## src/rtl/alu16_muldiv.sv

```systemverilog
// alu16_muldiv: registered signed ALU for the execute stage.
// Add/sub/mul/div/and/or/sll/sra are combinational from a, b and s. One output
// register stage holds the 32-bit result and the n/z flags, so the result is
// valid one cycle after the operands.
module alu16_muldiv #(
  parameter int WIDTH = 16
) (
  input  logic             clk,
  input  logic             rst,
  input  logic [WIDTH-1:0] a,
  input  logic [WIDTH-1:0] b,
  input  logic [2:0]       s,
  output logic [WIDTH-1:0] yhigh,
  output logic [WIDTH-1:0] ylow,
  output logic             n,
  output logic             z
);

  typedef enum logic [2:0] {
    OP_ADD = 3'd0, OP_SUB = 3'd1, OP_MUL = 3'd2, OP_DIV = 3'd3,
    OP_AND = 3'd4, OP_OR  = 3'd5, OP_SLL = 3'd6, OP_SRA = 3'd7
  } op_e;

  localparam int SHW = $clog2(2*WIDTH);

  logic [WIDTH-1:0]        yhigh_q, yhigh_d;
  logic [WIDTH-1:0]        ylow_q,  ylow_d;
  logic                    n_q, n_d;
  logic                    z_q, z_d;

  logic signed [WIDTH:0]     sum_ext, dif_ext;
  logic signed [2*WIDTH-1:0] prod;
  logic signed [WIDTH-1:0]   a_s, b_s, b_safe, quo, rem;
  logic                      div_zero, div_ovf;
  logic [SHW-1:0]            shamt;
  logic                      wide_flags;

  assign a_s   = $signed(a);
  assign b_s   = $signed(b);
  assign shamt = b[SHW-1:0];

  // One extra bit so yhigh can replicate the true sign of the exact sum/difference.
  assign sum_ext = $signed({a[WIDTH-1], a}) + $signed({b[WIDTH-1], b});
  assign dif_ext = $signed({a[WIDTH-1], a}) - $signed({b[WIDTH-1], b});

  // Operands sign-extended to full product width so no bits are lost.
  assign prod = $signed({{WIDTH{a[WIDTH-1]}}, a}) * $signed({{WIDTH{b[WIDTH-1]}}, b});

  // The divider never sees zero, so its output is never undefined; the
  // b=0 and most-negative / -1 cases are overridden explicitly below.
  assign div_zero = (b == '0);
  assign div_ovf  = (a == {1'b1, {(WIDTH-1){1'b0}}}) && (b == '1);
  assign b_safe   = div_zero ? WIDTH'(1) : b_s;
  assign quo      = a_s / b_safe;
  assign rem      = a_s % b_safe;

  // Add/sub/mul report flags across the full 32-bit result; the rest on ylow only.
  assign wide_flags = (s == OP_ADD) || (s == OP_SUB) || (s == OP_MUL);

  // Combinational datapath: select the result halves for the current opcode.
  always_comb begin
    yhigh_d = '0;
    ylow_d  = '0;
    unique case (op_e'(s))
      OP_ADD: begin
        ylow_d  = sum_ext[WIDTH-1:0];
        yhigh_d = {WIDTH{sum_ext[WIDTH]}};
      end
      OP_SUB: begin
        ylow_d  = dif_ext[WIDTH-1:0];
        yhigh_d = {WIDTH{dif_ext[WIDTH]}};
      end
      OP_MUL: begin
        ylow_d  = prod[WIDTH-1:0];
        yhigh_d = prod[2*WIDTH-1:WIDTH];
      end
      OP_DIV: begin
        if (div_zero) begin
          ylow_d  = '0;
          yhigh_d = a;
        end else if (div_ovf) begin
          ylow_d  = {1'b1, {(WIDTH-1){1'b0}}};
          yhigh_d = '0;
        end else begin
          ylow_d  = quo;
          yhigh_d = rem;
        end
      end
      OP_AND: ylow_d = a & b;
      OP_OR:  ylow_d = a | b;
      OP_SLL: ylow_d = a << shamt;
      OP_SRA: ylow_d = a_s >>> shamt;
      default: ;
    endcase
  end

  // Flags are derived from the same next-state values that get registered.
  always_comb begin
    n_d = 1'b0;
    z_d = 1'b0;
    if (wide_flags) begin
      n_d = yhigh_d[WIDTH-1];
      z_d = ({yhigh_d, ylow_d} == '0);
    end else begin
      n_d = ylow_d[WIDTH-1];
      z_d = (ylow_d == '0);
    end
  end

  // Output register stage: loads every edge, synchronous reset clears everything.
  always_ff @(posedge clk) begin
    if (rst) begin
      yhigh_q <= '0;
      ylow_q  <= '0;
      n_q     <= 1'b0;
      z_q     <= 1'b0;
    end else begin
      yhigh_q <= yhigh_d;
      ylow_q  <= ylow_d;
      n_q     <= n_d;
      z_q     <= z_d;
    end
  end

  assign yhigh = yhigh_q;
  assign ylow  = ylow_q;
  assign n     = n_q;
  assign z     = z_q;

endmodule

```

## config.mk

```make
export PLATFORM = ihp-sg13g2
export DESIGN_NAME = alu16_muldiv
export DESIGN_NICKNAME = d
export VERILOG_FILES = /design/src/rtl/alu16_muldiv.sv
export SDC_FILE = /design/constraint.sdc
export NUM_CORES = 2
export LEC_CHECK = 0
export CORE_AREA = 17 17 315 318
export CTS_BUF_LIST = sg13g2_buf_2 sg13g2_buf_4 sg13g2_buf_8
export CTS_CLUSTER_SIZE = 8
export DETAILED_ROUTE_END_ITERATION = 10
export DIE_AREA = 0 0 332 335
export DONT_BUFFER_PORTS = 1
export PLACE_DENSITY = 0.81
export SYNTH_ARGS = -nofsm -noshare
export SYNTH_HDL_FRONTEND = slang
export SYNTH_SLANG_ARGS = --single-unit
```

## constraint.sdc

```tcl
create_clock -name clk -period 43 [get_ports clk]
set_clock_uncertainty 0.05 [all_clocks]
set_input_delay 2.15 -clock clk [delete_from_list [all_inputs] [get_ports clk]]
set_output_delay 2.15 -clock clk [all_outputs]
set_load 0.05 [all_outputs]
```

==> results.sh <==
export IMPL_outcome="complete, no violations"
export IMPL_die_x_microns=332
export IMPL_ant_nets=0
export IMPL_min_period_ns=22.50
export IMPL_cp_slowest_stage_delay_ns=0.53
export IMPL_whs_ns=1.98
export IMPL_hp_start="rst"
export IMPL_p_leak_nw=2380
export IMPL_die_area_sq_mm=0.111
export IMPL_synth_cells=5637
export IMPL_coreArea_sq_mm=0.0889
export IMPL_synth_avg_cell_area_sq_um=10.4
export IMPL_htree_levels=3
export IMPL_fillers=5237
export IMPL_cts_root_buf="buf_8"
export IMPL_die_y_microns=335
export IMPL_grt_busiest_layer="Metal2"
export IMPL_synth_area_sq_mm=0.0587
export IMPL_nets=5209
export IMPL_max_slew_margin_pct=71.0
export IMPL_yosysWarnings=1
export IMPL_start_kind="primary input"
export IMPL_grt_use_total_pct=16.6
export IMPL_dp_cells=5161
export IMPL_maxCapViolations=0
export IMPL_ios=71
export IMPL_ys_types=43
export IMPL_tapCellCount=0
export IMPL_dp_slack_ns=21.17
export IMPL_final_cells=5176
export IMPL_seqCellArea_sq_mm=0.00167
export IMPL_dp_hpwl_mm=115
export IMPL_diodes=0
export IMPL_vdd_ir_drop_worst_uv=980
export IMPL_p_per_area_mw_per_mm2=22.0
export IMPL_cp_max_fo=61
export IMPL_grtUsagemetal2_pct=39.4
export IMPL_required_ns=43.01
export IMPL_slew_viol_final=0
export IMPL_cp_startpoint="b[2]"
export IMPL_cts_buffers=9
export IMPL_wire_per_inst_microns=28.6
export IMPL_multi_input_area_sq_mm=0.0492
export IMPL_post_cts_setup_buffers=0
export IMPL_metal2_length_mm=62.1
export IMPL_clock_path_buffers=2
export IMPL_post_route_cells_drive_above_1_share_pct=2.11
export IMPL_metal4_length_mm=20.0
export IMPL_vias=38472
export IMPL_synth_main_ff_cell="dfrbpq_1"
export IMPL_rsz0062_at_grt="false"
export IMPL_cts_resized=0
export IMPL_grt_util_metal4_pct=2.34
export IMPL_cts_tree="built"
export IMPL_hold_violations=0
export IMPL_synth_seq_cells=34
export IMPL_wl_metal3_mm=64.6
export IMPL_layout_commonest_cell="nand2_1"
export IMPL_fin_ws_ns=20.50
export IMPL_fmax_mhz=44.5
export IMPL_fp_row_count=79
export IMPL_crit_path_top_delay_cell="a221oi_1"
export IMPL_syn_to_final_growth_pct=-8.60
export IMPL_drv_fanout=0
export IMPL_antenna_found_initial=0
export IMPL_vias_per_cell=7.43
export IMPL_period_share_pct=52.3
export IMPL_hold_buffers=0
export IMPL_grt_pass1_vias=34035
export IMPL_clk_pin_slew_worst_paths_ns=0.04
export IMPL_setup_tns_ns=0
export IMPL_gr_total_overflow=0
export IMPL_arrival_ns=22.51
export IMPL_crit_path_end_kind="flop"
export IMPL_drtPass1Iterations=5
export IMPL_port_buffers=0
export IMPL_wl_mm=148
export IMPL_use_metal3_pct=26.3
export IMPL_start_util_pct=66.1
export IMPL_max_slew_worst_pin_slew_ns=0.727
export IMPL_grt_pass1_wl_mm=227
export IMPL_clkSinkCount=34
export IMPL_grt_max_degree=71
export IMPL_min_path_type="in -> reg"
export IMPL_setup_viol=0
export IMPL_finalWeightedCongestion=0.589
export IMPL_seq_area_frac_synth_pct=2.84
export IMPL_remaining_drc_errors=0
export IMPL_layout_common_cells="nand2_1, xnor2_1, o21ai_1"
export IMPL_drt_iter0_markers=3972
export IMPL_critPathKind="in -> reg"
## worst paths after layout
check | to | slack (ns) | depth (start not counted)
worst max-delay path | z$_SDFF_PP0_ | 20.50 | 91
worst min-delay path | ylow[1]$_SDFF_PP0_ | 1.98 | 1
## state kept, by name (all words and copies together) (netlist names)
| register | count |
|---|---|
| ylow | 16 |
| n | 1 |
| z | 1 |
| yhigh | 16 |
## worst max-delay path: cells and delay by family
| kind | cells | cell delay, ns |
|---|---|---|
| xor+xnor | 6 | 1.38 |
| simple gates | 35 | 7.22 |
| buf+inv | 8 | 1.78 |
| compound gates | 39 | 9.27 |
| mux | 3 | 0.67 |
## power by group
group / switching [mW] / internal [mW] / total [mW]
Clock: 0.0116 / 0.0158 / 0.0292
Combinational: 0.683 / 0.399 / 1.08
Sequential: 0.0138 / 0.0539 / 0.0678
## cell type report
type / instances / share of cell area, %
clock buffers: 9 / 0.395
clock inverters: 6 / 0.0608
inverters: 120 / 1.22
multi-input cells: 4748 / 91.7
flip-flops and latches: 34 / 3.10
tie cells: 34 / 0.460
repair buffers: 225 / 3.04
## cell usage after synthesis, types with 118 or more instances
library cell	instances	area [sq um]
o21ai_1	592	5370
a221oi_1	148	2150
nand3_1	223	2020
buf_1	440	3190
a21o_1	134	1700
a21oi_1	390	3540
nand2_1	743	5390
xnor2_1	625	9070
buf_2	160	1450
inv_1	118	642
or2_1	123	1120
and2_1	182	1650
nor3_1	140	1270
xor2_1	165	2400
nor2_1	552	4010
## layer usage
| metal | vias up | share of wire, % |
|---|---|---|
| Metal1 | 18055 | - |
| Metal2 | 17423 | 42 |
| Metal3 | 2824 | 44 |
| Metal4 | 170 | 13 |
| Metal5 | - | 1.0 |
## cell families (layout without fill, tap and decap cells)
group	count (synthesis)	after routing	share of synthesized area (%)
AND/OR/NAND/NOR	2494	2494	37.3
AO/OA/AOI/OAI	1367	1367	23.8
buffers and inverters	854	360	13.3
XOR/XNOR	790	790	19.5
multiplexers	97	97	3.24
flip-flops	34	34	2.84
other	1	34	0.0124
## per-stage QoR
| step | area [sq um] | total power, mW | util, % |
|---|---|---|---|
| after detailed placement | 53400 | 1.12 | 60.1 |
| after global routing | 53700 | 1.27 | 60.4 |
| after global placement | 53400 | 1.09 | 60.1 |
| after CTS | 53700 | 1.16 | 60.4 |
| after floorplan | 59000 | 0.920 | - |
| final | 53700 | 1.18 | 60.4 |
Power figures use the tool's default switching activity.
